Note: the PDK is modified. The flow below ran on ASAP7 with modified .lib files, in which the cells' delays, pin capacitances and power were randomly rescaled. The results are therefore not those of the original ASAP7. The other PDK files (.lef, .gds, wire RC) are unchanged.

### config.mk
export PLATFORM = asap7
export DESIGN_NAME = axi4lite_cernbe_xbar
export DESIGN_NICKNAME = d
export VERILOG_FILES = /design/src/rtl/axi4lite_cernbe_xbar.sv
export SDC_FILE = /design/constraint.sdc
export NUM_CORES = 1
export LEC_CHECK = 0
export ABC_AREA = 1
export BC_NLDM_LIB_FILES = /design/modified/asap7sc7p5t_AO_RVT_FF_nldm_211120.lib /design/modified/asap7sc7p5t_INVBUF_RVT_FF_nldm_220122.lib /design/modified/asap7sc7p5t_OA_RVT_FF_nldm_211120.lib /design/modified/asap7sc7p5t_SIMPLE_RVT_FF_nldm_211120.lib /design/modified/asap7sc7p5t_SEQ_RVT_FF_nldm_220123.lib
export BUFFER_PORTS_ARGS = -buffer_cell BUFx2_ASAP7_75t_R
export CORE_AREA = 1.5 1.5 23.7 18.4
export CORNER = BC
export DETAILED_ROUTE_END_ITERATION = 10
export DIE_AREA = 0 0 25.2 19.9
export SLEW_MARGIN = 25
export SYNTH_ARGS = -nofsm -noshare
export SYNTH_HDL_FRONTEND = slang
export SYNTH_SLANG_ARGS = --single-unit
### constraint.sdc
# times in ps, capacitances in fF
create_clock -name aclk -period 800 [get_ports aclk]
set_clock_uncertainty 20 [all_clocks]
set_input_delay 0 -clock aclk [delete_from_list [all_inputs] [get_ports aclk]]
set_output_delay 0 -clock aclk [all_outputs]
set_load 2 [all_outputs]
### src/rtl/axi4lite_cernbe_xbar.sv
// AXI4-Lite slave fanning out to N_SUB CERN-BE memory-style sub-buses.
// One outstanding transaction; DECERR on unmapped, SLVERR on done timeout.
module axi4lite_cernbe_xbar #(
  parameter int DATA_WIDTH    = 32,
  parameter int SUB_ADDR_BITS = 12,
  parameter int N_SUB         = 4,
  parameter int ADDR_WIDTH    = 16,
  parameter int PIPE          = 1,
  parameter int TIMEOUT       = 255
) (
  input  logic                        aclk,
  input  logic                        areset,
  input  logic                        awvalid,
  output logic                        awready,
  input  logic [ADDR_WIDTH-1:0]       awaddr,
  input  logic [2:0]                  awprot,
  input  logic                        wvalid,
  output logic                        wready,
  input  logic [DATA_WIDTH-1:0]       wdata,
  input  logic [DATA_WIDTH/8-1:0]     wstrb,
  output logic                        bvalid,
  input  logic                        bready,
  output logic [1:0]                  bresp,
  input  logic                        arvalid,
  output logic                        arready,
  input  logic [ADDR_WIDTH-1:0]       araddr,
  input  logic [2:0]                  arprot,
  output logic                        rvalid,
  input  logic                        rready,
  output logic [DATA_WIDTH-1:0]       rdata,
  output logic [1:0]                  rresp,
  output logic [SUB_ADDR_BITS-1:0]    sub_addr_o,
  output logic [DATA_WIDTH-1:0]       sub_wr_data_o,
  input  logic [N_SUB*DATA_WIDTH-1:0] sub_rd_data_i,
  output logic [N_SUB-1:0]            sub_wr_mem_o,
  output logic [N_SUB-1:0]            sub_rd_mem_o,
  input  logic [N_SUB-1:0]            sub_wr_done_i,
  input  logic [N_SUB-1:0]            sub_rd_done_i
);
  localparam int IDX_W = (N_SUB > 1) ? $clog2(N_SUB) : 1;
  localparam int LSB   = $clog2(DATA_WIDTH / 8);
  localparam int HI    = SUB_ADDR_BITS + IDX_W;
  localparam logic [15:0] TMO_LAST = 16'(TIMEOUT - 1);

  typedef enum logic [2:0] {
    S_IDLE, S_DECODE, S_STAGE, S_STROBE, S_RESP
  } state_t;

  state_t state_q, state_d;
  logic aw_q, aw_d, w_q, w_d, ar_q, ar_d;
  logic is_wr_q, is_wr_d;
  logic [ADDR_WIDTH-1:0] awaddr_q, araddr_q;
  logic [DATA_WIDTH-1:0] wdata_q;
  logic [IDX_W-1:0] idx_q, idx_d;
  logic [SUB_ADDR_BITS-1:0] saddr_q, saddr_d;
  logic [DATA_WIDTH-1:0] swdata_q, swdata_d;
  logic [N_SUB-1:0] wmem_q, wmem_d, rmem_q, rmem_d;
  logic [15:0] cnt_q, cnt_d;
  logic bvalid_q, bvalid_d, rvalid_q, rvalid_d;
  logic [1:0] resp_q, resp_d;
  logic [DATA_WIDTH-1:0] rdata_q, rdata_d, rd_sel;

  logic aw_hs, w_hs, ar_hs;
  logic [ADDR_WIDTH-1:0] dec_addr;
  logic [IDX_W-1:0] dec_idx;
  logic dec_err, sub_done;
  logic [N_SUB-1:0] dec_hot, sel_hot;
  logic unused;

  assign unused = ^{awprot, arprot, wstrb};

  assign awready = ~aw_q;
  assign wready  = ~w_q;
  assign arready = ~ar_q;
  assign aw_hs   = awvalid & ~aw_q;
  assign w_hs    = wvalid & ~w_q;
  assign ar_hs   = arvalid & ~ar_q;

  assign bvalid        = bvalid_q;
  assign rvalid        = rvalid_q;
  assign bresp         = resp_q;
  assign rresp         = resp_q;
  assign rdata         = rdata_q;
  assign sub_addr_o    = saddr_q;
  assign sub_wr_data_o = swdata_q;
  assign sub_wr_mem_o  = wmem_q;
  assign sub_rd_mem_o  = rmem_q;

  assign dec_addr = is_wr_q ? awaddr_q : araddr_q;
  assign dec_idx  = dec_addr[SUB_ADDR_BITS +: IDX_W];
  assign dec_err  = ((dec_addr >> HI) != '0)
                 || (int'(dec_idx) >= N_SUB);
  assign dec_hot  = N_SUB'(1) << dec_idx;
  assign sel_hot  = N_SUB'(1) << idx_q;
  assign sub_done = is_wr_q ? sub_wr_done_i[idx_q]
                            : sub_rd_done_i[idx_q];

  always_comb begin
    rd_sel = '0;
    for (int k = 0; k < N_SUB; k++)
      if (idx_q == IDX_W'(k))
        rd_sel = sub_rd_data_i[k*DATA_WIDTH +: DATA_WIDTH];
  end

  always_comb begin
    state_d  = state_q;
    aw_d     = aw_q | aw_hs;
    w_d      = w_q | w_hs;
    ar_d     = ar_q | ar_hs;
    is_wr_d  = is_wr_q;
    idx_d    = idx_q;
    saddr_d  = saddr_q;
    swdata_d = swdata_q;
    wmem_d   = wmem_q;
    rmem_d   = rmem_q;
    cnt_d    = cnt_q;
    bvalid_d = bvalid_q;
    rvalid_d = rvalid_q;
    resp_d   = resp_q;
    rdata_d  = rdata_q;
    unique case (state_q)
      S_IDLE: begin
        // a complete write takes priority over a pending read
        if ((aw_q | aw_hs) && (w_q | w_hs)) begin
          is_wr_d = 1'b1;
          state_d = S_DECODE;
        end else if (ar_q | ar_hs) begin
          is_wr_d = 1'b0;
          state_d = S_DECODE;
        end
      end
      S_DECODE: begin
        idx_d   = dec_idx;
        saddr_d = dec_addr[SUB_ADDR_BITS-1:0]
                & ~SUB_ADDR_BITS'((1 << LSB) - 1);
        if (is_wr_q) swdata_d = wdata_q;
        if (dec_err) begin
          resp_d   = 2'b11;
          if (!is_wr_q) rdata_d = '0;
          bvalid_d = is_wr_q;
          rvalid_d = ~is_wr_q;
          state_d  = S_RESP;
        end else if (PIPE != 0) begin
          state_d = S_STAGE;
        end else begin
          cnt_d   = '0;
          wmem_d  = is_wr_q ? dec_hot : '0;
          rmem_d  = is_wr_q ? '0 : dec_hot;
          state_d = S_STROBE;
        end
      end
      S_STAGE: begin
        cnt_d   = '0;
        wmem_d  = is_wr_q ? sel_hot : '0;
        rmem_d  = is_wr_q ? '0 : sel_hot;
        state_d = S_STROBE;
      end
      S_STROBE: begin
        // done in the final counted cycle still wins over the timeout
        if (sub_done || cnt_q == TMO_LAST) begin
          wmem_d   = '0;
          rmem_d   = '0;
          bvalid_d = is_wr_q;
          rvalid_d = ~is_wr_q;
          state_d  = S_RESP;
          resp_d   = sub_done ? 2'b00 : 2'b10;
          if (!is_wr_q) rdata_d = sub_done ? rd_sel : '0;
        end else begin
          cnt_d = cnt_q + 16'd1;
        end
      end
      S_RESP: begin
        if (bvalid_q && bready) begin
          bvalid_d = 1'b0;
          aw_d     = 1'b0;
          w_d      = 1'b0;
          state_d  = S_IDLE;
        end else if (rvalid_q && rready) begin
          rvalid_d = 1'b0;
          ar_d     = 1'b0;
          state_d  = S_IDLE;
        end
      end
      default: state_d = S_IDLE;
    endcase
  end

  always_ff @(posedge aclk or posedge areset) begin
    if (areset) begin
      awaddr_q <= '0;
      araddr_q <= '0;
      wdata_q  <= '0;
    end else begin
      if (aw_hs) awaddr_q <= awaddr;
      if (ar_hs) araddr_q <= araddr;
      if (w_hs)  wdata_q  <= wdata;
    end
  end

  always_ff @(posedge aclk or posedge areset) begin
    if (areset) begin
      state_q  <= S_IDLE;
      aw_q     <= 1'b0;
      w_q      <= 1'b0;
      ar_q     <= 1'b0;
      is_wr_q  <= 1'b0;
      idx_q    <= '0;
      saddr_q  <= '0;
      swdata_q <= '0;
      wmem_q   <= '0;
      rmem_q   <= '0;
      cnt_q    <= '0;
      bvalid_q <= 1'b0;
      rvalid_q <= 1'b0;
      resp_q   <= 2'b00;
      rdata_q  <= '0;
    end else begin
      state_q  <= state_d;
      aw_q     <= aw_d;
      w_q      <= w_d;
      ar_q     <= ar_d;
      is_wr_q  <= is_wr_d;
      idx_q    <= idx_d;
      saddr_q  <= saddr_d;
      swdata_q <= swdata_d;
      wmem_q   <= wmem_d;
      rmem_q   <= rmem_d;
      cnt_q    <= cnt_d;
      bvalid_q <= bvalid_d;
      rvalid_q <= rvalid_d;
      resp_q   <= resp_d;
      rdata_q  <= rdata_d;
    end
  end
endmodule

### asap7_excerpts/config.mk
# Some lines of asap7/config.mk
# A value set with ?= is a default, which the design's own settings replace.
export DONT_USE_CELLS          = *x1p*_ASAP7* *xp*_ASAP7*
export DONT_USE_CELLS          += SDF* ICG*
export IO_PLACER_H             ?= M4
export IO_PLACER_V             ?= M5
export PLACE_DENSITY ?= 0.60
export MIN_ROUTING_LAYER       ?= M2
export MIN_CLK_ROUTING_LAYER   ?= M4
export MAX_ROUTING_LAYER       ?= M7
### asap7_excerpts/tech.lef
# Some lines of asap7/lef/asap7_tech_1x_201209.lef
LAYER M1
  TYPE ROUTING ;
  DIRECTION VERTICAL ;
  PITCH 0.036 ;
  WIDTH 0.018 ;
END M1
LAYER M2
  TYPE ROUTING ;
  DIRECTION HORIZONTAL ;
  WIDTH 0.018 ;
  PITCH 0.045 0.036 ;
END M2
LAYER M3
  TYPE ROUTING ;
  DIRECTION VERTICAL ;
  PITCH 0.036 ;
  WIDTH 0.018 ;
END M3
LAYER M4
  TYPE ROUTING ;
  DIRECTION HORIZONTAL ;
  PITCH 0.048 ;
  WIDTH 0.024 ;
END M4
LAYER M5
  TYPE ROUTING ;
  DIRECTION VERTICAL ;
  PITCH 0.048 ;
  WIDTH 0.024 ;
END M5
LAYER M6
  TYPE ROUTING ;
  DIRECTION HORIZONTAL ;
  PITCH 0.064 ;
  WIDTH 0.032 ;
END M6
LAYER M7
  TYPE ROUTING ;
  DIRECTION VERTICAL ;
  PITCH 0.064 ;
  WIDTH 0.032 ;
  TYPE ROUTING ;
  DIRECTION VERTICAL ;
END M7
# Some lines of asap7/lef/asap7sc7p5t_28_R_1x_220121a.lef
SITE asap7sc7p5t
  CLASS CORE ;
  SIZE 0.054 BY 0.270 ;
END asap7sc7p5t
### asap7_excerpts/setRC.tcl
# Some lines of asap7/setRC.tcl
# kohm/um and fF/um, for estimates until the routed wires are extracted.
set_layer_rc -layer M2 -resistance 4.62311E-02 -capacitance 1.84542E-01
set_layer_rc -layer M3 -resistance 3.63251E-02 -capacitance 1.53955E-01
set_layer_rc -layer M4 -resistance 2.03083E-02 -capacitance 1.89434E-01
set_layer_rc -layer M5 -resistance 1.93005E-02 -capacitance 1.71593E-01
set_layer_rc -layer M6 -resistance 1.18619E-02 -capacitance 1.76146E-01
set_layer_rc -layer M7 -resistance 1.25311E-02 -capacitance 1.47030E-01
set_wire_rc -signal -resistance 3.23151E-02 -capacitance 1.73323E-01
set_wire_rc -clock -resistance 5.13971E-02 -capacitance 1.44549E-01
### asap7_excerpts/modified/cells.lib
/* modified .lib: these are not the original PDK's values */
/* Excerpt of the modified library that the flow read. Cells: for some kinds of gate, the type with
   the most instances after synthesis of run 1. It also covers part of the worst setup path after
   synthesis of run 1. Delay tables are given for some arcs of that path, cut to the rows and
   columns near its slews and loads. The other tables are samples, cut to their first index points.
   Units and nominal conditions, the same in each file, are given once. Everything else is left out.
   */
/* /design/modified/asap7sc7p5t_AO_RVT_FF_nldm_211120.lib (modified) */
library (asap7sc7p5t_AO_RVT_FF_nldm_211120) {
  delay_model : table_lookup;
  capacitive_load_unit (1,ff);
  leakage_power_unit : "1pW";
  time_unit : "1ps";
  voltage_unit : "1V";
  nom_voltage : 0.77;
  lu_table_template (delay_template_7x7_x1) {
    variable_1 : input_net_transition;
    variable_2 : total_output_net_capacitance;
  }
  cell (AOI22x1_ASAP7_75t_R) {
    area : 0.1458;
    leakage_power () {
      value : 139.881;
    }
    pin (Y) {
      direction : output;
      function : "(!A1 * !B1) + (!A1 * !B2) + (!A2 * !B1) + (!A2 * !B2)";
      max_capacitance : 46.08;
      timing () {
        related_pin : "A1";
        timing_sense : negative_unate;
        timing_type : combinational;
        cell_rise (delay_template_7x7_x1) {
          index_1 ("5, 10");
          index_2 ("0.72, 1.44");
          values ( \
            "16.4426, 19.9336", \
            "19.2562, 22.7303" \
          );
        }
      }
    }
    pin (A1) {
      direction : input;
      capacitance : 0.971117;
    }
    pin (A2) {
      direction : input;
      capacitance : 1.08132;
    }
    pin (B1) {
      direction : input;
      capacitance : 0.893584;
    }
    pin (B2) {
      direction : input;
      capacitance : 1.01133;
    }
  }
}
/* /design/modified/asap7sc7p5t_INVBUF_RVT_FF_nldm_220122.lib (modified) */
library (asap7sc7p5t_INVBUF_RVT_FF_nldm_211120) {
  lu_table_template (delay_template_7x7_x1) {
    variable_1 : input_net_transition;
    variable_2 : total_output_net_capacitance;
  }
  cell (BUFx2_ASAP7_75t_R) {
    area : 0.0729;
    leakage_power () {
      value : 85.239;
    }
    pin (Y) {
      direction : output;
      function : "A";
      max_capacitance : 92.16;
      timing () {
        related_pin : "A";
        timing_sense : positive_unate;
        timing_type : combinational;
        cell_fall (delay_template_7x7_x1) {
          index_1 ("40, 80, 160");
          index_2 ("2.88, 5.76, 11.52");
          values ( \
            "32.5897, 37.644, 46.6589", \
            "41.3676, 46.5611, 55.8257", \
            "53.546, 59.2106, 68.6583" \
          );
        }
      }
    }
    pin (A) {
      direction : input;
      capacitance : 0.669369;
    }
  }
  cell (INVx1_ASAP7_75t_R) {
    area : 0.04374;
    leakage_power () {
      value : 28.0499;
    }
    pin (Y) {
      direction : output;
      function : "!A";
      max_capacitance : 46.08;
    }
    pin (A) {
      direction : input;
      capacitance : 0.587996;
    }
  }
  cell (INVx2_ASAP7_75t_R) {
    area : 0.05832;
    pin (Y) {
      direction : output;
      function : "!A";
      max_capacitance : 92.16;
      timing () {
        related_pin : "A";
        timing_sense : negative_unate;
        timing_type : combinational;
        cell_rise (delay_template_7x7_x1) {
          index_1 ("5, 10, 20, 40, 80");
          index_2 ("1.44, 2.88, 5.76");
          values ( \
            "6.94545, 9.70587, 15.1991", \
            "8.91398, 12.1116, 17.5092", \
            "11.7277, 15.9933, 22.4912", \
            "15.5888, 21.2306, 30.0473", \
            "20.9343, 28.6332, 40.375" \
          );
        }
      }
    }
    pin (A) {
      direction : input;
      capacitance : 1.13559;
    }
  }
}
/* /design/modified/asap7sc7p5t_OA_RVT_FF_nldm_211120.lib (modified) */
library (asap7sc7p5t_OA_RVT_FF_nldm_211120) {
  lu_table_template (delay_template_7x7_x1) {
    variable_1 : input_net_transition;
    variable_2 : total_output_net_capacitance;
  }
  power_lut_template (power_template_7x7_x1) {
    variable_1 : input_transition_time;
    variable_2 : total_output_net_capacitance;
  }
  cell (OAI21x1_ASAP7_75t_R) {
    area : 0.11664;
    leakage_power () {
      value : 146.519;
    }
    pin (Y) {
      direction : output;
      function : "(!A1 * !A2) + (!B)";
      max_capacitance : 46.08;
      timing () {
        related_pin : "A1";
        timing_sense : negative_unate;
        timing_type : combinational;
        cell_fall (delay_template_7x7_x1) {
          index_1 ("20, 40, 80, 160");
          index_2 ("2.88, 5.76");
          values ( \
            "15.3877, 22.5568", \
            "18.3837, 26.6566", \
            "22.5391, 32.5319", \
            "27.1374, 40.3594" \
          );
        }
      }
      internal_power () {
        related_pin : "B";
        when : "(!A1 * A2)";
        rise_power (power_template_7x7_x1) {
          index_1 ("5, 10");
          index_2 ("0.72, 1.44, 2.88");
          values ( \
            "0.802512, 0.81803, 0.839612", \
            "0.783922, 0.793285, 0.81307" \
          );
        }
      }
    }
    pin (A1) {
      direction : input;
      capacitance : 1.01615;
    }
    pin (A2) {
      direction : input;
      capacitance : 0.884714;
    }
    pin (B) {
      direction : input;
      capacitance : 1.13069;
    }
  }
}
/* /design/modified/asap7sc7p5t_SIMPLE_RVT_FF_nldm_211120.lib (modified) */
library (asap7sc7p5t_SIMPLE_RVT_FF_nldm_250407) {
  lu_table_template (delay_template_7x7) {
    variable_1 : input_net_transition;
    variable_2 : total_output_net_capacitance;
  }
  power_lut_template (power_template_7x7) {
    variable_1 : input_transition_time;
    variable_2 : total_output_net_capacitance;
  }
  cell (AND2x2_ASAP7_75t_R) {
    area : 0.08748;
    cell_leakage_power : 100.528;
    leakage_power () {
      value : 100.528;
    }
    pin (Y) {
      direction : output;
      function : "(A * B)";
      max_capacitance : 92.16;
      timing () {
        related_pin : "A";
        timing_sense : positive_unate;
        timing_type : combinational;
        cell_rise (delay_template_7x7) {
          index_1 ("5, 10, 20");
          index_2 ("1.44, 2.88, 5.76");
          values ( \
            "27.4138, 32.1079, 40.2052", \
            "29.2436, 33.9332, 42.0198", \
            "32.5092, 37.2237, 45.3342" \
          );
        }
      }
    }
    pin (A) {
      direction : input;
      capacitance : 0.62208;
    }
    pin (B) {
      direction : input;
      capacitance : 0.634712;
    }
  }
  cell (NAND2x1_ASAP7_75t_R) {
    area : 0.08748;
    cell_leakage_power : 98.5808;
    leakage_power () {
      value : 98.5808;
    }
    pin (Y) {
      direction : output;
      function : "(!A) + (!B)";
      max_capacitance : 46.08;
      timing () {
        related_pin : "A";
        timing_sense : negative_unate;
        timing_type : combinational;
        cell_rise (delay_template_7x7) {
          index_1 ("5, 10");
          index_2 ("0.72, 1.44, 2.88");
          values ( \
            "12.8732, 16.197, 22.6578", \
            "15.594, 18.9376, 25.4425" \
          );
        }
      }
    }
    pin (A) {
      direction : input;
      capacitance : 1.1653;
    }
    pin (B) {
      direction : input;
      capacitance : 1.16699;
    }
  }
  cell (NOR2x1_ASAP7_75t_R) {
    area : 0.08748;
    cell_leakage_power : 40.8269;
    leakage_power () {
      value : 40.8269;
    }
    pin (Y) {
      direction : output;
      function : "(!A * !B)";
      max_capacitance : 46.08;
      timing () {
        related_pin : "A";
        timing_sense : negative_unate;
        timing_type : combinational;
        cell_fall (delay_template_7x7) {
          index_1 ("10, 20");
          index_2 ("1.44, 2.88, 5.76");
          values ( \
            "12.8458, 17.1758, 25.6532", \
            "16.316, 21.1049, 29.6344" \
          );
        }
      }
      internal_power () {
        related_pin : "B";
        rise_power (power_template_7x7) {
          index_1 ("5, 10");
          index_2 ("0.72, 1.44");
          values ( \
            "1.04317, 1.06728", \
            "1.01637, 1.03636" \
          );
        }
      }
    }
    pin (A) {
      direction : input;
      capacitance : 0.871552;
    }
    pin (B) {
      direction : input;
      capacitance : 0.883352;
    }
  }
  cell (OR4x1_ASAP7_75t_R) {
    area : 0.10206;
    cell_leakage_power : 114.727;
    leakage_power () {
      value : 114.727;
    }
    pin (Y) {
      direction : output;
      function : "(A) + (B) + (C) + (D)";
      max_capacitance : 46.08;
      timing () {
        related_pin : "A";
        timing_sense : positive_unate;
        timing_type : combinational;
        cell_rise (delay_template_7x7) {
          index_1 ("5, 10");
          index_2 ("0.72, 1.44");
          values ( \
            "13.7947, 16.6429", \
            "15.7657, 18.6173" \
          );
        }
      }
    }
    pin (A) {
      direction : input;
      capacitance : 0.637222;
    }
    pin (B) {
      direction : input;
      capacitance : 0.595236;
    }
    pin (C) {
      direction : input;
      capacitance : 0.593964;
    }
    pin (D) {
      direction : input;
      capacitance : 0.61153;
    }
  }
  cell (TIEHIx1_ASAP7_75t_R) {
    area : 0.04374;
    cell_leakage_power : 0.925385;
    leakage_power () {
      value : 0.925385;
    }
    pin (H) {
      direction : output;
      function : "1";
    }
  }
  cell (XOR2x2_ASAP7_75t_R) {
    area : 0.16038;
    cell_leakage_power : 246.043;
    leakage_power () {
      value : 246.043;
    }
    pin (Y) {
      direction : output;
      function : "(A * !B) + (!A * B)";
      max_capacitance : 92.16;
      timing () {
        related_pin : "A";
        timing_sense : non_unate;
        timing_type : combinational;
        cell_rise (delay_template_7x7) {
          index_1 ("5, 10, 20");
          index_2 ("1.44, 2.88, 5.76");
          values ( \
            "28.1651, 31.3172, 36.6832", \
            "29.9542, 33.1114, 38.4762", \
            "33.0656, 36.2255, 41.5937" \
          );
        }
      }
    }
    pin (A) {
      direction : input;
      capacitance : 1.05558;
    }
    pin (B) {
      direction : input;
      capacitance : 1.14664;
    }
  }
}
/* /design/modified/asap7sc7p5t_SEQ_RVT_FF_nldm_220123.lib (modified) */
library (asap7sc7p5t_SEQ_RVT_FF_nldm_220123) {
  lu_table_template (delay_template_7x7) {
    variable_1 : input_net_transition;
    variable_2 : total_output_net_capacitance;
  }
  power_lut_template (passive_power_template_7x1) {
    variable_1 : input_transition_time;
  }
  cell (DFFASRHQNx1_ASAP7_75t_R) {
    area : 0.37908;
    leakage_power () {
      value : 305.074;
    }
    pin (QN) {
      direction : output;
      function : "IQN";
      max_capacitance : 46.08;
      timing () {
        related_pin : "CLK";
        timing_sense : non_unate;
        timing_type : rising_edge;
        cell_fall (delay_template_7x7) {
          index_1 ("5, 10");
          index_2 ("5.76, 11.52");
          values ( \
            "90.7877, 115.8", \
            "93.2591, 118.271" \
          );
        }
      }
    }
    pin (CLK) {
      direction : input;
      capacitance : 0.472963;
      internal_power () {
        when : "(!D * !RESETN * !SETN * !QN)";
        rise_power (passive_power_template_7x1) {
          index_1 ("5, 10");
          values ( \
            "0.317775, 0.313177" \
          );
        }
      }
    }
    pin (D) {
      direction : input;
      capacitance : 0.586023;
    }
    pin (RESETN) {
      direction : input;
      capacitance : 0.754734;
    }
    pin (SETN) {
      direction : input;
      capacitance : 1.09459;
    }
    ff (IQN,IQNN) {
      clear : "!SETN";
      clocked_on : "CLK";
      next_state : "!D";
      preset : "!RESETN";
    }
  }
}
The following results are with the modified .lib, not the original.
# Cells and area after synthesis of run 1, for the excerpt's cell types
# synth_cells_by_type
cell_type	n	total_area_um2
INVx1	178	7.786
DFFASRHQNx1	171	64.823
NOR2x1	136	11.897
OAI21x1	130	15.163
NAND2x1	83	7.261
AOI22x1	62	9.040
BUFx2	48	3.499
AND2x2	46	4.024
OR4x1	8	0.816
INVx2	6	0.350
XOR2x2	2	0.321
TIEHIx1	1	0.044
types not in the excerpt (20)	159	17.117
total	1030	142.140

# Worst setup path after synthesis of run 1, arc by arc
# No wires, ideal clock.
# synth_path_start
path_kind	register -> register
launch_clock_arrival_ps	0.0
# synth_arcs
cell_type	pins	edges	input_slew_ps	load_cap_fF	cell_delay_ps	t_out_ps
DFFASRHQNx1	CLK to QN	rise to fall	0.0	6.02	89.5	89.5
INVx2	A to Y	fall to rise	67.1	4.53	32.4	121.9
OAI21x1	B to Y	rise to fall	39.9	1.14	16.2	138.1
INVx2	A to Y	fall to rise	19.5	0.84	9.8	148.0
NOR2x1	A to Y	rise to fall	11.3	1.77	14.3	162.3
OAI21x1	A2 to Y	fall to rise	17.3	8.21	35.4	197.6
OAI21x1	A1 to Y	rise to fall	65.5	5.29	28.9	226.5
BUFx2	A to Y	fall to fall	42.2	10.04	44.8	271.4
OAI21x1	A1 to Y	fall to rise	36.5	0.59	16.6	287.9
# synth_capture
arrival_time_ps	287.9
required_time_ps	754.7
slack_ps	466.7

The following results are with the modified .lib, not the original.
==> impl_metrics.json, run 1 <==
{
  "die_w_um": 25.20,
  "yosys.area_share.simple_pct": 18.36,
  "stdcell_count": 2199,
  "core_area_um2": 370.6,
  "rsz0062_at_grt": "false",
  "fin_hold_ws_ps": 0.7369,
  "tns_ps": 0,
  "clock_sinks": 171,
  "ys_seq_area_share_pct": 45.60,
  "cts_root_buf": "BUFx8",
  "wire_per_inst_um": 1.853,
  "drv_cap": 0,
  "arrival_ps": 622,
  "die_area_um2": 501.5,
  "grt_overflow": 0,
  "antenna_cells": 0,
  "period_share_pct": 72.88,
  "whs_endpoint": "w_q",
  "place_inst": 1574,
  "synth_top_area_cell": "DFFASRHQNx1",
  "die_h_um": 19.90,
  "drv_slew": 0,
  "layout_common_cells": "BUFx2, INVx1, DFFASRHQNx1, TIEHIx1, NOR2x1",
  "period_minus_slack_ps": 583.0,
  "ff2ff_path_depth": 11,
  "r2r_end": "rdata[4]",
  "num_vias": 13300,
  "m3RoutedLength_um": 2012,
  "drc": 0,
  "cts.repair.resized": 0,
  "ant_nets": 0,
  "ys_seq_elements": 171,
  "synth_compound_area_share_pct": 26.63,
  "stdcell_area_um2": 222.3,
  "final_common_cell": "BUFx2",
  "dr.pass1.iters": 4,
  "wl_m4_um": 373,
  "grt_max_degree": 74,
  "crit_path_start_kind": "flip-flop",
  "fmax_mhz": 1715,
  "synthCells": 1030,
  "end_kind": "flip-flop",
  "syn_area_per_cell_um2": 0.1380,
  "ys.warnings.count": 1,
  "synth_area_leaders": "DFFASRHQNx1, OAI21x1, NOR2x1",
  "ys_types": 32,
  "track_usage_pct": 8.763,
  "cts_made_buffers": 17,
  "setup_ws_ps": 217.0,
  "pwr_density_cell_mw_per_mm2": 9800,
  "clk_pin_slew_ps": 15,
  "cts_buffer_depth": 2,
  "slew_headroom_pct": 32.58,
  "setup_viol": 0,
  "grt_pass1_vias": 11410,
  "synth_comb_area_leader": "compound AO/OA/AOI/OAI gates",
  "drt_iter0_markers": 234,
  "vias_per_cell": 6.047,
  "holdPathStages": 8,
  "wl_m2_um": 1405,
  "syn_area_um2": 142.1,
  "r2r_setup_slack_ps": 217,
  "cellLeakagePower_uw": 0.1401,
  "io_pins": 310,
  "synth_top_area_share_pct": 45.60,
  "path_class": "flip-flop to flip-flop",
  "ir_worst_vdd_uv": 4602,
  "hold_viol": 0,
  "nets": 2279,
  "drt_wl_total_um": 4075,
  "path_max_fanout": 23,
  "r2r-start": "is_wr_q",
  "place_area_um2": 171.2,
  "io_buffers": 293,
  "hold_class": "input port to flip-flop",
  "std_cell_rows": 62,
  "min-delay-start": "wvalid",
  "cts_tree": "built",
  "tightest_slew_ps": 215.8,
  "grt_pass1_wl_um": 5712,
  "synthAdderAreaFrac_pct": 0,
  "fillers": 1819,
  "synthXorXnorAreaFrac_pct": 0.3385,
  "status": "finished, final reports clean",
  "start_util_pct": 38.35,
  "worst_ep_required_time_ps": 839,
  "dpl_worst_slack_ps": 238.5,
  "dp.final_hpwl_um": 2532,
  "htreeDepth": 4,
  "clk_latency_ps": 84,
  "place_congestion": 0.5494,
  "area_growth_pct": 56.42,
  "drive_gt1_share_pct": 50.65
}
## routing by layer
metal	part of all wire, %	up-vias	global-route usage, %
M5	7.0	0	3.081
M6	0	0	0
M3	49	788	17.64
M4	9.2	228	3.033
M2	34	7103	19.15
M7	0	-	0
M1	-	5178	-
## state kept, by name (all words and copies together), names as in the netlist, 2 cells and up
register and cells:
wdata_q 32, sub_addr_o 10, idx_q 2, rdata 32
state_q 3, sub_rd_mem_o 4, cnt_q 16, bresp 2
awaddr_q 14, sub_wr_data_o 32, sub_wr_mem_o 4, araddr_q 14
## cell families after synthesis
logic type | count (synthesis)
DFF | 171
and+or+nand+nor | 290
AOI/OAI and AO/OA | 322
xor gates and xnor gates | 3
buffers and inverters | 242
other | 2
## cell usage after synthesis
master	instances
NOR2x2	2
INVx1	178
XNOR2x2	1
OR3x1	2
AO21x1	50
TIEHIx1	1
BUFx2	48
NAND2x2	1
AOI22x1	62
OAI22x1	4
AOI211x1	12
TIELOx1	1
AOI21x1	2
DFFASRHQNx1	171
BUFx6f	2
NOR3x1	4
XOR2x2	2
INVx3	1
AND3x1	5
BUFx3	5
OR4x1	8
INVx5	1
INVx2	6
OAI21x1	130
NAND3x1	2
AND2x2	46
NOR2x1	136
OA21x2	61
BUFx12f	1
NAND2x1	83
AO22x1	1
OR2x2	1
## how the worst max path moves through the flow
stage            start    endpoint  slack (ps)  cells after the start
3_3_place_gp   is_wr_q  state_q[1]         240                      4
5_1_grt        is_wr_q    rdata[4]         192                     11
6_report       is_wr_q    rdata[4]         217                     11
3_5_place_dp   is_wr_q  state_q[1]         239                      4
4_1_cts        is_wr_q    rdata[4]         224                     11
2_1_floorplan   areset        ar_q         375                      1
## where the power goes
group          total [uW]  leakage, uW  internal (uW)  switching, uW
clock                 408      0.00622            259            149
combinational        1240        0.103            757            482
sequential            532       0.0313            451           81.9
## layout make-up
class                      count  area (um^2)  share of cell area [%]
multi-input combinational    615        64.49                   29.01
tap                          124        3.616                   1.626
timing repair buffer         898        66.40                   29.86
tie                          173        7.567                   3.404
clock buffer                  19        5.570                   2.505
sequential                   171        64.82                   29.16
inverter                     186        8.340                   3.751
clock inverter                13        1.531                  0.6886
## critical path: stages, from the launching register on
cell and delay (ps):
DFFASRHQNx1 140, INVx2 114, OAI21x1 29, INVx1 19, OAI21x1 60, BUFx3 65
NOR2x1 15, BUFx2 19, INVx1 8, BUFx2 18, OAI21x1 10, BUFx2 21
## through the flow
step,total power (uW),utilization (%)
after global placement,1524,46.20
after detailed placement,1528,46.20
final,2179,59.99
after floorplan,1340,-
after CTS,2093,54.47
after global routing,2249,59.99
## repair_timing
action	CTS	global route
setup buffers	0	0
hold buffers	323	266
endpoints found under the setup margin	0	0
endpoints found under the hold margin	144	100
Power figures use the tool's default switching activity.
==> run 2: changes to the inputs <==
==> constraint.sdc (replaced) <==
# times in ps, capacitances in fF
create_clock -name aclk -period 595 [get_ports aclk]
set_clock_uncertainty 20 [all_clocks]
set_input_delay 0 -clock aclk [delete_from_list [all_inputs] [get_ports aclk]]
set_output_delay 0 -clock aclk [all_outputs]
set_load 2 [all_outputs]
The following results are with the modified .lib, not the original.
==> run 2 against run 1 <==
Compared with the run above:
- utilization increased by 0.15 points
- sequential share of layout area decreased by 0.071 points
- sequential power increased by 33%
- non-clock buffer count increased by 5
- die area unchanged
- via count about the same
- the run now ends with negative hold slack unresolved
- largest cell class unchanged
- final cell count increased by 0.23%
==> impl_metrics.json, run 2 (same netlist as run 1, synthesis figures left out) <==
{
  "track_usage_pct": 8.631,
  "cp.buffers_inverters": 10,
  "ant_nets": 0,
  "die_w_um": 25.20,
  "dr.pass1.iters": 4,
  "core_area_um2": 370.6,
  "r2r_setup_slack_ps": 94,
  "r2r_end": "rdata[13]",
  "grt_overflow": 0,
  "cts_tree": "built",
  "drc": 0,
  "arrival_ps": 556,
  "drt_iter0_markers": 195,
  "cellLeakagePower_uw": 0.1402,
  "slew_headroom_pct": 32.92,
  "grt_pass1_wl_um": 5663,
  "drt_wl_total_um": 3990,
  "period_minus_slack_ps": 500.6,
  "io_buffers": 293,
  "stdcell_area_um2": 222.9,
  "cts_root_buf": "BUFx8",
  "num_vias": 13310,
  "ff2ff_path_depth": 16,
  "clk_pin_slew_ps": 15,
  "grt_pass1_vias": 11390,
  "nets": 2284,
  "drive_gt1_share_pct": 50.87,
  "worst_path_most_repeated_cell": "BUFx2",
  "endpoint": "rdata[13]",
  "area_growth_pct": 56.80,
  "layout_common_cells": "BUFx2, INVx1, DFFASRHQNx1, TIEHIx1, NOR2x1",
  "die_h_um": 19.90,
  "wire_per_inst_um": 1.810,
  "setup_viol": 0,
  "cpPeakStageDelay_ps": 108,
  "start_util_pct": 38.35,
  "place_congestion": 0.5482,
  "grt_max_degree": 108,
  "fin_hold_ws_ps": -1.765,
  "htreeDepth": 4,
  "tns_ps": 0,
  "std_cell_rows": 62,
  "path_max_fanout": 23,
  "drv_cap": 0,
  "end_kind": "flip-flop",
  "violations": "negative hold slack",
  "pwr_density_cell_mw_per_mm2": 13230,
  "clk_latency_ps": 83,
  "crit_family": "buffers and inverters",
  "antenna_cells": 0,
  "vias_per_cell": 6.039,
  "fmax_mhz": 1998,
  "final_common_cell": "BUFx2",
  "r2r-start": "idx_q[0]",
  "multiInputGateArea_um2": 64.49,
  "cp-startpoint": "idx_q[0]",
  "drv_slew": 0,
  "clock_sinks": 171,
  "hold_class": "input port to flip-flop",
  "min-delay-start": "sub_rd_done_i[0]",
  "fillers": 1885,
  "status": "finished with violations",
  "place_area_um2": 171.9,
  "crit_chain": "INVx5 -> NOR2x1 -> OAI21x1 -> BUFx2 -> INVx1 -> BUFx2 -> OAI21x1 -> INVx1 -> OAI21x1 -> BUFx3 -> NOR2x1 -> BUFx2 -> INVx1 -> BUFx2 -> OAI21x1 -> BUFx2",
  "die_area_um2": 501.5,
  "crit_path_start_kind": "flip-flop",
  "period_share_pct": 84.13,
  "worst-path-stages": 16,
  "cp_slowest_cell": "DFFASRHQNx1",
  "tightest_slew_ps": 214.6,
  "rsz0062_at_grt": "false",
  "cts_made_buffers": 17,
  "cts_buffer_depth": 2,
  "io_pins": 310,
  "hold_viol": 1,
  "ir_worst_vdd_uv": 5170,
  "worst_ep_required_time_ps": 650,
  "regArea_um2": 64.82,
  "path_class": "flip-flop to flip-flop",
  "dp.final_hpwl_um": 2520
}
==> run 2: cell count changes in the layout (fill, tap and decap cells not counted), sizes merged <==
cell / before / now
BUF: 917 / 923
INV: 197 / 194
CKINVDC: 2 / 4
==> run 2: what timing repair did <==
| action | 4_1_cts | 5_1_grt |
|---|---|---|
| hold buffers | 326 | 266 |
| hold endpoints to repair | 165 | 79 |
| setup buffers | 0 | 0 |
==> run 2: where the power goes <==
group          internal (uW)  total (uW)  switching (uW)  leakage [uW]
clock                    359         564             205       0.00648
sequential               606         709             103        0.0313
combinational           1020        1680             653         0.102
total                   1990        2950             961         0.140
==> run 2: metal layers <==
| layer | up-vias | wire length [um] | GRT usage, % |
|---|---|---|---|
| M1 | 5188 | - | - |
| M2 | 7128 | 1396 | 18.77 |
| M3 | 758 | 1957 | 17.49 |
| M4 | 233 | 357 | 2.881 |
| M5 | 2 | 278 | 3.097 |
| M6 | 0 | 0 | 0 |
| M7 | - | 0 | 0 |
==> run 2: worst min path at each step <==
| stage | to | slack (ps) | depth (start not counted) |
|---|---|---|---|
| 2_1_floorplan | ar_q | -19 | 1 |
| 3_3_place_gp | araddr_q[8] | -3 | 2 |
| 3_5_place_dp | wdata_q[0] | -3 | 2 |
| 4_1_cts | awaddr_q[7] | -50 | 5 |
| 5_1_grt | wdata_q[22] | 0.02 | 8 |
| 6_report | rvalid | -2 | 10 |
==> run 2: through the flow <==
step | util [%] | power (uW) | setup WS [ps] | instances | hold slack (ps)
2_1_floorplan | - | 1802 | 169.8 | 1201 | -18.58
3_3_place_gp | 46.38 | 2057 | 182.8 | 1580 | -3.297
3_5_place_dp | 46.38 | 2062 | 177.9 | 1580 | -3.204
4_1_cts | 54.90 | 2840 | 92.68 | 1938 | -49.91
5_1_grt | 60.13 | 3043 | 72.75 | 2204 | 0.02280
6_report | 60.13 | 2948 | 94.41 | 2204 | -1.765
==> run 2: layout make-up <==
| type | count | area share (%) |
|---|---|---|
| flip-flops and latches | 171 | 29.09 |
| clock buffers | 20 | 2.551 |
| repair buffers | 903 | 29.75 |
| tie cells | 173 | 3.395 |
| well taps | 124 | 1.622 |
| clock inverters | 12 | 0.9159 |
| inverters | 186 | 3.742 |
| multi-input cells | 615 | 28.93 |
==> run 2: tightest hold or removal path, stage by stage <==
cell,delay (ps)
BUFx2,13
INVx1,7
NOR2x1,9
OAI21x1,8
INVx1,8
NOR2x1,12
OAI21x1,30
OAI21x1,13
INVx1,10
OAI21x1,8
==> run 3: changes to the inputs <==
--- a/config.mk
+++ b/config.mk
@@ -5,13 +5,14 @@
 export SDC_FILE = /design/constraint.sdc
 export NUM_CORES = 1
 export LEC_CHECK = 0
-export ABC_AREA = 1
+export ABC_AREA = 0
 export BC_NLDM_LIB_FILES = /design/modified/asap7sc7p5t_AO_RVT_FF_nldm_211120.lib /design/modified/asap7sc7p5t_INVBUF_RVT_FF_nldm_220122.lib /design/modified/asap7sc7p5t_OA_RVT_FF_nldm_211120.lib /design/modified/asap7sc7p5t_SIMPLE_RVT_FF_nldm_211120.lib /design/modified/asap7sc7p5t_SEQ_RVT_FF_nldm_220123.lib
 export BUFFER_PORTS_ARGS = -buffer_cell BUFx2_ASAP7_75t_R
-export CORE_AREA = 1.5 1.5 23.7 18.4
+export CORE_AREA = 1.5 1.5 23.4 18.2
 export CORNER = BC
 export DETAILED_ROUTE_END_ITERATION = 10
-export DIE_AREA = 0 0 25.2 19.9
+export DIE_AREA = 0 0 24.9 19.7
+export PLACE_DENSITY = 0.65
 export SLEW_MARGIN = 25
 export SYNTH_ARGS = -nofsm -noshare
 export SYNTH_HDL_FRONTEND = slang
==> constraint.sdc (replaced) <==
# times in ps, capacitances in fF
create_clock -name aclk -period 460 [get_ports aclk]
set_clock_uncertainty 20 [all_clocks]
set_input_delay 0 -clock aclk [delete_from_list [all_inputs] [get_ports aclk]]
set_output_delay 0 -clock aclk [all_outputs]
set_load 2 [all_outputs]
The following results are with the modified .lib, not the original.
==> run 3 against run 2 <==
Compared with the run above:
- largest power group unchanged
- sequential power rose by 32%
- critical endpoint unchanged
- the flow finishes with violations (negative hold slack, negative setup slack)
- synthesized cell count barely moved
- worst hold slack got worse by 5.0 ps
==> impl_metrics.json, run 3 <==
{
  "status": "finished with violations",
  "violations": "negative hold slack, negative setup slack",
  "syn_area_um2": 138.3,
  "place_congestion": 0.5374,
  "cts.repair.resized": 0,
  "dp.final_hpwl_um": 2586,
  "antenna_cells": 0,
  "setup_viol": 1,
  "period_share_pct": 100.1,
  "stdcell_count": 2306,
  "cellLeakagePower_uw": 0.1528,
  "path_class": "flip-flop to flip-flop",
  "crit_path_start_kind": "flip-flop",
  "ys_seq_area_share_pct": 46.87,
  "synthArstFlopShare_pct": 100.0,
  "r2r-start": "idx_q[1]",
  "worst_path_most_repeated_cell": "BUFx2",
  "grt_pass1_vias": 11470,
  "path_max_fanout": 70,
  "num_vias": 14600,
  "vias_per_cell": 6.333,
  "drv_slew": 0,
  "drv_cap": 0,
  "cts_buffer_depth": 2,
  "synth_top_area_share_pct": 46.87,
  "synth_most_common_cell": "INVx1",
  "stdcell_area_um2": 227.7,
  "fmax_mhz": 2172,
  "tightest_slew_ps": 194.4,
  "synth_top_area_cell": "DFFASRHQNx1",
  "gr-usage-m2_pct": 18.94,
  "synth_area_leaders": "DFFASRHQNx1, NAND2x1, INVx1",
  "use_m4_pct": 3.336,
  "cp_slowest_cell": "DFFASRHQNx1",
  "setup_ws_ps": -0.4226,
  "ff2ff_path_depth": 9,
  "grt_use_m3_pct": 18.51,
  "dr.pass1.iters": 4,
  "std_cell_rows": 61,
  "endpoint": "rdata[13]",
  "cts_root_buf": "BUFx8",
  "ys.warnings.count": 1,
  "clock_sinks": 171,
  "period_minus_slack_ps": 460.4,
  "final_common_cell": "BUFx2",
  "clk_pin_slew_ps": 14,
  "cts_made_buffers": 17,
  "die_area_um2": 490.5,
  "core_area_um2": 360.2,
  "drt_iter0_markers": 340,
  "r2r_setup_slack_ps": -0.4,
  "die_w_um": 24.90,
  "area_growth_pct": 64.62,
  "hold_buffers": 322,
  "grt_pass1_wl_um": 5763,
  "fin_hold_ws_ps": -6.802,
  "syn_area_per_cell_um2": 0.1341,
  "ys_seq_elements": 171,
  "place_inst": 1566,
  "track_usage_pct": 9.077,
  "crit_chain": "BUFx6f -> BUFx24 -> NAND2x1 -> OA211x2 -> BUFx2 -> OR3x1 -> BUFx2 -> OAI21x1 -> BUFx2",
  "end_kind": "flip-flop",
  "synthFlopType": "DFFASRHQNx1",
  "worst_ep_required_time_ps": 500,
  "clk_latency_ps": 84,
  "drive_gt1_share_pct": 56.36,
  "pwr_density_cell_mw_per_mm2": 15890,
  "hold_class": "input port to flip-flop",
  "die_h_um": 19.70,
  "arrival_ps": 501,
  "drt_wl_total_um": 4577,
  "start_util_pct": 38.40,
  "io_buffers": 293,
  "layout_common_cells": "BUFx2, INVx1, DFFASRHQNx1, TIEHIx1, NAND2x1",
  "drc": 0,
  "ant_nets": 0,
  "cts_setup_buffers": 0,
  "grt-busiest-layer": "M2",
  "wire_per_inst_um": 1.985,
  "r2r_end": "rdata[13]",
  "slew_headroom_pct": 39.25,
  "grt_overflow": 0,
  "io_pins": 310,
  "ys_types": 31,
  "hold_viol": 25,
  "synth_common_cells": "INVx1, DFFASRHQNx1, NAND2x1",
  "grt_max_degree": 129,
  "cts_tree": "built",
  "cpPeakStageDelay_ps": 112,
  "place_area_um2": 167.7,
  "nets": 2390,
  "cp-startpoint": "idx_q[1]",
  "ir_worst_vdd_uv": 7137,
  "htreeDepth": 4,
  "synthCells": 1031
}
-- run 3: cell types whose count changed after synthesis, moves of 10 or more --
cell / before / now
AND4x1: 0 / 10
OAI21x1: 130 / 50
OA211x2: 0 / 68
OA21x2: 61 / 77
NOR2x1: 136 / 2
AOI211x1: 12 / 1
AND3x1: 5 / 35
BUFx2: 48 / 69
NAND2x1: 83 / 152
AOI21x1: 2 / 39
AOI22x1: 62 / 13
OR3x1: 2 / 55
AND2x2: 46 / 18
-- run 3: report_power, final --
group          switching, uW  leakage (uW)  total (uW)  internal [uW]
Clock                    257       0.00627         713            456
Sequential               149        0.0321         937            788
Combinational            736         0.114        1970           1230
-- run 3: cell type report --
type	count	area [um^2]
fill	1666	132.5
timing repair buffer	1025	76.20
sequential	171	64.82
multi-input combinational	599	59.82
inverter	186	8.179
tie	173	7.567
clock buffer	20	5.715
tap	122	3.558
clock inverter	10	1.823
-- run 3: per-stage QoR --
| stage | setup slack (ps) | hold slack, ps | setup TNS (ps) | utilization, % | total power [uW] |
|---|---|---|---|---|---|
| floorplan | 34.77 | -18.09 | 0 | - | 2200 |
| global placement | 60.60 | -3.265 | 0 | 46.56 | 2463 |
| detailed placement | 52.88 | -3.160 | 0 | 46.56 | 2475 |
| CTS | 26.00 | -59.13 | 0 | 55.17 | 3411 |
| global route | -2.179 | -9.509 | -2.179 | 63.21 | 3716 |
| finish | -0.4226 | -6.802 | -0.4226 | 63.21 | 3618 |
-- run 3: cell families after synthesis --
group / after synthesis / synth area share, %
AOI/OAI and AO/OA: 312 / 24.68
buffers and inverters: 259 / 9.909
DFF: 171 / 46.87
other: 2 / 0.06325
and+or+nand+nor: 287 / 18.48
-- run 3: critical path: cells and delay by family, from the launching register on --
kind | cells | cell delay, ps
flip-flops | 1 | 112
buffers and inverters | 5 | 165
AND/OR/NAND/NOR | 2 | 46
AO/OA/AOI/OAI | 2 | 50
-- run 3: worst min path at each step --
stage / start / to / slack [ps] / cells past startpoint
2_1_floorplan: araddr[14] / araddr_q[14] / -18 / 1
4_1_cts: sub_rd_data_i[97] / rdata[1] / -59 / 5
3_5_place_dp: wdata[6] / wdata_q[6] / -3 / 2
3_3_place_gp: araddr[8] / araddr_q[8] / -3 / 2
5_1_grt: sub_rd_data_i[7] / rdata[7] / -10 / 8
6_report: sub_rd_data_i[0] / rdata[0] / -7 / 8
-- run 3: metal layers --
| metal | vias to the layer above | routed length (um) |
|---|---|---|
| M1 | 5483 | - |
| M2 | 7699 | 1361 |
| M3 | 1076 | 2371 |
| M4 | 345 | 469 |
| M5 | 0 | 375 |
| M6 | 0 | 0 |
| M7 | - | 0 |
